--- src/rtl/fact_pkg.sv ---
// Shared types and constants for the memory-mapped factorial accelerator.
package fact_pkg;

  typedef enum logic [1:0] {
    IDLE = 2'd0,
    LOAD = 2'd1,
    MULT = 2'd2,
    DONE = 2'd3
  } state_t;

  // Register offsets, indexed by a[3:2]
  localparam logic [1:0] OFF_N    = 2'd0;
  localparam logic [1:0] OFF_GO   = 2'd1;
  localparam logic [1:0] OFF_STAT = 2'd2;
  localparam logic [1:0] OFF_RES  = 2'd3;

  localparam int unsigned MAX_N = 12;

  localparam int STAT_DONE = 0;
  localparam int STAT_ERR  = 1;
  localparam int STAT_BUSY = 2;

endpackage

--- src/rtl/fact_dp.sv ---
// Iterative multiply datapath: accumulator and down-counter for n!.
module fact_dp #(
  parameter int WIDTH  = 32,
  parameter int N_BITS = 4
) (
  input  logic              clk,
  input  logic              reset,
  input  logic              ld,
  input  logic              mul,
  input  logic [N_BITS-1:0] n,
  output logic [WIDTH-1:0]  acc,
  output logic              cnt_le1
);

  logic [WIDTH-1:0]  acc_reg;
  logic [N_BITS-1:0] cnt_reg;

  assign cnt_le1 = (cnt_reg <= N_BITS'(1));
  assign acc     = acc_reg;

  // Once the counter reaches 1 (or starts at 0) the accumulator is frozen
  // so the controller can capture it on its exit edge.
  always_ff @(posedge clk) begin
    if (reset) begin
      acc_reg <= '0;
      cnt_reg <= '0;
    end else if (ld) begin
      acc_reg <= WIDTH'(1);
      cnt_reg <= n;
    end else if (mul && !cnt_le1) begin
      acc_reg <= acc_reg * WIDTH'(cnt_reg);
      cnt_reg <= cnt_reg - N_BITS'(1);
    end
  end

endmodule

--- src/rtl/fact_accel.sv ---
// Factorial accelerator on the data-memory bus: address decode, N/GO/STATUS/RESULT
// registers, sequencing FSM and zero-latency read mux.
module fact_accel
  import fact_pkg::*;
#(
  parameter int               WIDTH     = 32,
  parameter int               N_BITS    = 4,
  parameter logic [WIDTH-1:0] BASE_ADDR = 32'h0000_0800
) (
  input  logic             clk,
  input  logic             reset,
  input  logic             we,
  input  logic [WIDTH-1:0] a,
  input  logic [WIDTH-1:0] wd,
  output logic             sel,
  output logic [WIDTH-1:0] rd,
  output logic             busy
);

  state_t            state_reg;
  logic [N_BITS-1:0] n_reg;
  logic              done_reg;
  logic              err_reg;
  logic              busy_reg;
  logic [WIDTH-1:0]  res_reg;

  logic              wr_en;
  logic              go_req;
  logic              running;
  logic [31:0]       n_ext;
  logic [WIDTH-1:0]  acc;
  logic              cnt_le1;
  logic              ld;
  logic              mul;
  logic              unused_bits;

  assign sel         = (a[WIDTH-1:4] == BASE_ADDR[WIDTH-1:4]);
  assign wr_en       = we && sel;
  assign go_req      = wr_en && (a[3:2] == OFF_GO) && wd[0];
  assign running     = (state_reg == LOAD) || (state_reg == MULT);
  assign n_ext       = 32'(n_reg);
  assign ld          = (state_reg == LOAD);
  assign mul         = (state_reg == MULT);
  assign busy        = busy_reg;
  assign unused_bits = &{1'b0, wd[WIDTH-1:N_BITS], a[1:0]};

  fact_dp #(
    .WIDTH (WIDTH),
    .N_BITS(N_BITS)
  ) u_dp (
    .clk    (clk),
    .reset  (reset),
    .ld     (ld),
    .mul    (mul),
    .n      (n_reg),
    .acc    (acc),
    .cnt_le1(cnt_le1)
  );

  always_ff @(posedge clk) begin
    if (reset) begin
      state_reg <= IDLE;
      n_reg     <= '0;
      done_reg  <= 1'b0;
      err_reg   <= 1'b0;
      busy_reg  <= 1'b0;
      res_reg   <= '0;
    end else begin
      // N is frozen while a run is in flight so the datapath sees a stable operand.
      if (wr_en && (a[3:2] == OFF_N) && !running)
        n_reg <= wd[N_BITS-1:0];

      case (state_reg)
        IDLE, DONE: begin
          if (go_req) begin
            if (n_ext > MAX_N) begin
              state_reg <= DONE;
              done_reg  <= 1'b1;
              err_reg   <= 1'b1;
              res_reg   <= '0;
            end else begin
              state_reg <= LOAD;
              done_reg  <= 1'b0;
              err_reg   <= 1'b0;
              busy_reg  <= 1'b1;
            end
          end
        end
        LOAD: state_reg <= MULT;
        MULT: begin
          if (cnt_le1) begin
            state_reg <= DONE;
            res_reg   <= acc;
            done_reg  <= 1'b1;
            busy_reg  <= 1'b0;
          end
        end
        default: state_reg <= IDLE;
      endcase
    end
  end

  always_comb begin
    rd = '0;
    if (sel) begin
      case (a[3:2])
        OFF_N:    rd = WIDTH'(n_reg);
        OFF_STAT: begin
          rd[STAT_DONE] = done_reg;
          rd[STAT_ERR]  = err_reg;
          rd[STAT_BUSY] = busy_reg;
        end
        OFF_RES:  rd = res_reg;
        default:  rd = '0;
      endcase
    end
  end

endmodule
--- config.mk ---
export PLATFORM = asap7
export DESIGN_NAME = fact_accel
export DESIGN_NICKNAME = d
export VERILOG_FILES = /design/src/rtl/fact_pkg.sv /design/src/rtl/fact_dp.sv /design/src/rtl/fact_accel.sv
export SDC_FILE = /design/constraint.sdc
export NUM_CORES = 1
export LEC_CHECK = 0
export BUFFER_PORTS_ARGS = -buffer_cell BUFx3_ASAP7_75t_R
export CORE_MARGIN = 1
export CORE_UTILIZATION = 40
export CORNER = BC
export CTS_CLUSTER_DIAMETER = 8
export CTS_CLUSTER_SIZE = 12
export DETAILED_ROUTE_END_ITERATION = 16
export GPL_ROUTABILITY_DRIVEN = 0
export GPL_TIMING_DRIVEN = 1
export PLACE_DENSITY = 0.66
export SLEW_MARGIN = 20
export SYNTH_ARGS = -nofsm -noshare
export SYNTH_HDL_FRONTEND = slang
export SYNTH_SLANG_ARGS = --single-unit
--- constraint.sdc ---
# times in ps, capacitances in fF
create_clock -name clk -period 540 [get_ports clk]
set_input_delay 108 -clock clk [delete_from_list [all_inputs] [get_ports clk]]
set_output_delay 108 -clock clk [all_outputs]
set_load 5 [all_outputs]
After elaboration in Yosys (flattened, before gate mapping)
Cells that the tools add are included.
{"block": "classes", "n_eq_ne": 11, "mul": 1, "n_addsub": 1, "magnitude_cmp": 2, "reduce_logical": 20, "mux": 23}
{"cell": "2-to-1 mux 32 bit", "count": 4}
{"cell": "one-hot mux 32 bit (2 select lines)", "count": 1}
{"cell": "one-hot mux 29 bit (2 select lines)", "count": 1}
{"cell": "multiplier 32 x 4 -> 32 bit", "count": 1}
{"cell": "equality test 28 x 8 -> 1 bit (second input constant)", "count": 1}
{"cell": "one-hot mux 3 bit (3 select lines)", "count": 1}
{"cell": "equality test 2 bit (second input constant)", "count": 4}
{"cell": "2-to-1 mux 1 bit", "count": 8}
{"cell": "2-to-1 mux 4 bit", "count": 2}
{"cell": "inequality test 2 bit (second input constant)", "count": 4}
{"cell": "AND reduction 4 bit", "count": 2}
{"cell": "logical AND 1 bit", "count": 6}
{"cell": "2-to-1 mux 2 bit", "count": 3}
{"cell": "one-hot mux 2 bit (3 select lines)", "count": 1}
{"cell": "equality test 2 x 1 -> 1 bit (second input constant)", "count": 2}
{"cell": "greater-than comparator 4 bit (second input constant)", "count": 1}
{"cell": "<= comparator 4 x 1 -> 1 bit (second input constant)", "count": 1}
{"cell": "logical NOT 2 bit", "count": 2}
{"cell": "one-hot mux 1 bit (2 select lines)", "count": 2}
{"cell": "AND reduction 2 bit", "count": 2}
{"cell": "nonzero test 2 bit", "count": 2}
{"cell": "OR reduction 2 bit", "count": 2}
{"cell": "subtractor 4 x 1 -> 4 bit (second input constant)", "count": 1}
{"cell": "AND reduction 3 bit", "count": 1}
{"cell": "other kinds (2)", "count": 3}
{"block": "word_totals", "reg_bits": 77, "wordCells": 67, "in_bits": 67, "output_inout_bits": 34}

Depth between registers and ports, before layout
{"block": "depth", "ltp_word": 6, "mapped_depth": 16, "ltp_nobuf": 14}

By module
A second synthesis with hierarchy kept.
{"block": "unflattened", "cells_unflattened": 973, "hier_area_um2": 122.705}
{"mod": "fact_dp", "area_each_um2": 82.406, "seq_area_each_um2": 10.498, "cells_each": 704, "instances": 1}
{"mod": "fact_accel", "area_each_um2": 40.299, "seq_area_each_um2": 11.956, "cells_each": 269, "instances": 1}

Worst setup path before layout
Ideal clock, no wire load.
{"block": "synth_timing", "kind": "reg2reg", "start": "register u_dp.cnt_reg[2]", "end": "register u_dp.acc_reg[27], in the netlist u_dp.acc[27]", "path_stages_with_launch": 16, "setup_ps": 10.1, "arrival_ps": 443.2, "period_less_slack_ps": 453.3, "slack_ps": 86.7, "cell_sequence": "DFFHQNx1 -> BUFx2 -> BUFx2 -> BUFx2 -> NOR2x1 -> FAx1 -> INVx1 -> FAx1 -> XOR2x2 -> NAND2x1 -> OR4x1 -> OA211x2 -> OR4x1 -> OA211x2 -> XNOR2x1 -> OA211x2"}
{"block": "synth_between", "elab_chain_cells": 3}
{"element": "start, declared", "line": "fact_dp.sv:16", "rtl": "logic [N_BITS-1:0] cnt_reg;"}
{"element": "start signal, assigned", "line": "fact_dp.sv:29", "rtl": "cnt_reg <= n;"}
{"element": "start signal, assigned", "line": "fact_dp.sv:32", "rtl": "cnt_reg <= cnt_reg - N_BITS'(1);"}
{"element": "branches (longest 3 deep; another with multiplier 32 x 4 -> 32 bit)"}
{"element": "end signal, assigned", "line": "fact_dp.sv:31", "rtl": "acc_reg <= acc_reg * WIDTH'(cnt_reg);"}
{"element": "end, declared", "line": "fact_dp.sv:15", "rtl": "logic [WIDTH-1:0] acc_reg;"}
Parallel ways; which one is timed is not known.
A chain may end at the register's enable or synchronous reset.

Worst setup path after layout
{"block": "layout_timing", "start": "register u_dp.cnt_reg[2]", "end": "register u_dp.acc_reg[30], in the netlist u_dp.acc[30]"}
The elaborated chain is that of the path after synthesis.

==> results.yml <==
die:
  core_area_sq_um: 273.9
  row_count: 61
  pin_count: 101
  initial_core_util_pct: 40.71
  die_y_um: 18.70
  fp.dieW_um: 18.70
  die_area_sq_um: 349.6
placed_design:
  place_area_sq_um: 116.5
  dp_hpwl_mm: 1.613
  io_buffers: 70
power:
  p_leak_nw: 84.55
  p_int_mw: 0.5111
  power_frac_clock_pct: 23.5
  p_sw_mw: 0.3545
  swShare_pct: 40.95
  power.density_nw_per_um2: 7279
  p_comb_share_pct: 38.2
  peakVddDrop_mv: 2.938
  seq_power_share_pct: 38.3
  total_power_mw: 0.8657
yosys:
  yosys_register_bits: 77
  ys_types: 44
  synth_flop_cell: "DFFHQNx1"
  seq_area_frac_synth_pct: 20.13
  ys.warnings.count: 1
  synth_fa_ha_area_share_pct: 13.01
  synth_comb_area_leader: "simple AND/OR/NAND/NOR gates"
  synthSimpleGateAreaFrac_pct: 31.08
  synthArstFlopShare_pct: 0
  syn_area_sq_um: 111.5
  synth_nets: 1013
  synthCells: 891
  synth_xor_area_share_pct: 9.230
  syn_avg_cell_area_sq_um: 0.1252
  synth_compound_area_share_pct: 18.70
sta:
  setup-tns-final_ps: 0
  finalCriticalPeriod_ps: 466.6
  finalClockSkew_ps: 3.733
  slew_headroom_pct: 42.73
  hold_violations: 0
  finalCritPeriodShare_pct: 86.41
  fmax_ghz: 2.143
  worst_slew_pin_slew_ps: 183.2
  rsz0062_at_grt: "false"
  finalSetupViolations: 0
  final-max-slew-violation-count: 0
  hold_slack_ps: 49.85
clock_tree:
  numCtsBuffers: 9
  cts_tree: "built"
  clk-insertion-delay-late_ps: 50
  cts_sinks: 77
  ctsResizeCount: 0
  cts.clk_slew.worst_paths_ps: 21
  ctsHoldBuffers: 0
  h-tree-depth: 3
  clockRootBuffer: "BUFx4"
  cts_buffer_depth: 2
  cts_setup_buffers: 0
worst_hold_path:
  hold_path.class: "reg2reg"
  min_path_cells: 2
global_routing:
  grt_max_degree: 62
  grt_pass1_vias: 7193
  overflow: 0
  grt.total_usage_pct: 7.592
  grt_first_pass_wirelength_mm: 3.475
setup_path:
  cp_data_required_time_ps: 582
  end_kind: "register"
  critPathKind: "reg2reg"
  rrSetupSlack_ps: 73
  startpoint_type: "register"
  rr_worst_depth: 11
  worstPathArrival_ps: 509
  crit_path_max_fanout: 9
layout:
  n_fill_cell: 1368
  areaGrowthSynthToFinish_pct: 6.642
  drive_above_1_share_pct: 43.46
  fin_nets: 1036
  antenna_cells: 0
  stdcell_area_sq_um: 118.9
detailed_routing:
  drt_iter0_drc: 117
  drc: 0
  num_vias: 7462
  routed_via_density: 7.175
  dr.pass1.iters: 3
  wl_mm: 2.133
  drtAntennaViolNets: 0
  wl_per_cell_um: 2.051
flow_run:
  maxCapViolations: 0
status:
  status: "finished clean"
## critical path, cell delays in order, from the launching register on
cell and delay [ps]:
DFFHQNx1 67, OR2x2 29, FAx1 48, FAx1 111
XOR2x1 44, AOI22x1 21, OA31x2 30, OA211x2 24
OA21x2 20, OA31x2 21, XNOR2x2 21, OA211x2 18
## Yosys cell counts (8+ instances only)
| master | instances | share of area (%) |
|---|---|---|
| XNOR2x2 | 34 | 4.9 |
| AO21x1 | 10 | 0.78 |
| NAND2x1 | 70 | 5.5 |
| MAJx2 | 25 | 2.9 |
| NOR2x1 | 140 | 11 |
| OR4x1 | 11 | 1.0 |
| XOR2x2 | 28 | 4.0 |
| BUFx3 | 8 | 0.63 |
| FAx1 | 55 | 10 |
| INVx1 | 63 | 2.5 |
| OA21x2 | 44 | 4.0 |
| AND3x1 | 11 | 0.86 |
| OR3x1 | 14 | 1.1 |
| OR2x2 | 54 | 4.2 |
| AND2x2 | 26 | 2.0 |
| OA211x2 | 44 | 4.6 |
| DFFHQNx1 | 77 | 20 |
| AND2x4 | 30 | 3.9 |
| BUFx2 | 60 | 3.9 |
| OAI22x1 | 39 | 5.1 |
## worst paths after layout
check / endpoint / startpoint
worst max-delay path: u_dp.acc[30] / u_dp.cnt_reg[2]
worst max register to register: u_dp.acc[30] / u_dp.cnt_reg[2]
worst min-delay path: res_reg[13] / res_reg[13]
worst min register to register: res_reg[13] / res_reg[13]
## cells by family after synthesis
logic type | after synthesis
adders and majority gates | 80
xor gates and xnor gates | 64
AOI/OAI and AO/OA | 167
DFF | 77
buffers and inverters | 135
and+or+nand+nor | 368
## stage by stage
step                      worst slack [ps]  instances  util (%)
after detailed placement             68.83       1025     42.52
after CTS                            72.00       1040     43.42
after global routing                 50.95       1040     43.42
final                                73.38       1040     43.42
after floorplan                      86.71        891         -
after global placement               67.29       1025     42.52
## power groups by stage
stage	clock network (mW)	logic [mW]	registers [mW]
after detailed placement	0	0.330	0.341
final	0.203	0.331	0.332
after global routing	0.210	0.345	0.335
after floorplan	0	0.378	0.290
after CTS	0.205	0.331	0.332
after global placement	0	0.328	0.341
## metal layers
metal / vias up / global-route usage, % / wire [um]
M1: 2848 / - / -
M2: 4281 / 18.27 / 893
M3: 277 / 15.39 / 1054
M4: 56 / 1.704 / 126
M5: 0 / 1.573 / 59
M6: 0 / 0 / 0
M7: - / 0 / 0
## placed cells by master (no fill, tap or decap), types with 2 or more instances in the layout
cell type,n
AOI21x1,2
INVx1,63
NOR2x1,140
BUFx12,2
OAI21x1,5
OR5x1,2
OA31x2,2
AO21x1,10
DFFHQNx1,77
OAI22x1,39
OA21x2,44
XOR2x2,28
BUFx24,2
MAJx2,25
BUFx3,83
AO22x1,2
BUFx4,9
AO221x1,4
NAND3x1,2
OA22x2,6
AND4x1,5
OA211x2,44
FAx1,55
OR2x2,54
OR4x1,11
AND2x4,30
AOI211x1,2
XNOR2x2,34
AND3x1,11
OR3x1,14
NAND2x1,70
AND2x2,26
## layout make-up
cell class	count	area, sq um	share of cell area [%]
clock buffer	13	2.260	1.900
clock inverter	2	0.1895	0.1594
inverter	63	2.756	2.317
multi-input combinational	679	80.31	67.52
sequential	77	22.45	18.88
tap	122	3.558	2.991
timing repair buffer	84	7.407	6.228
Note: power is estimated with default switching activity, not from simulation.
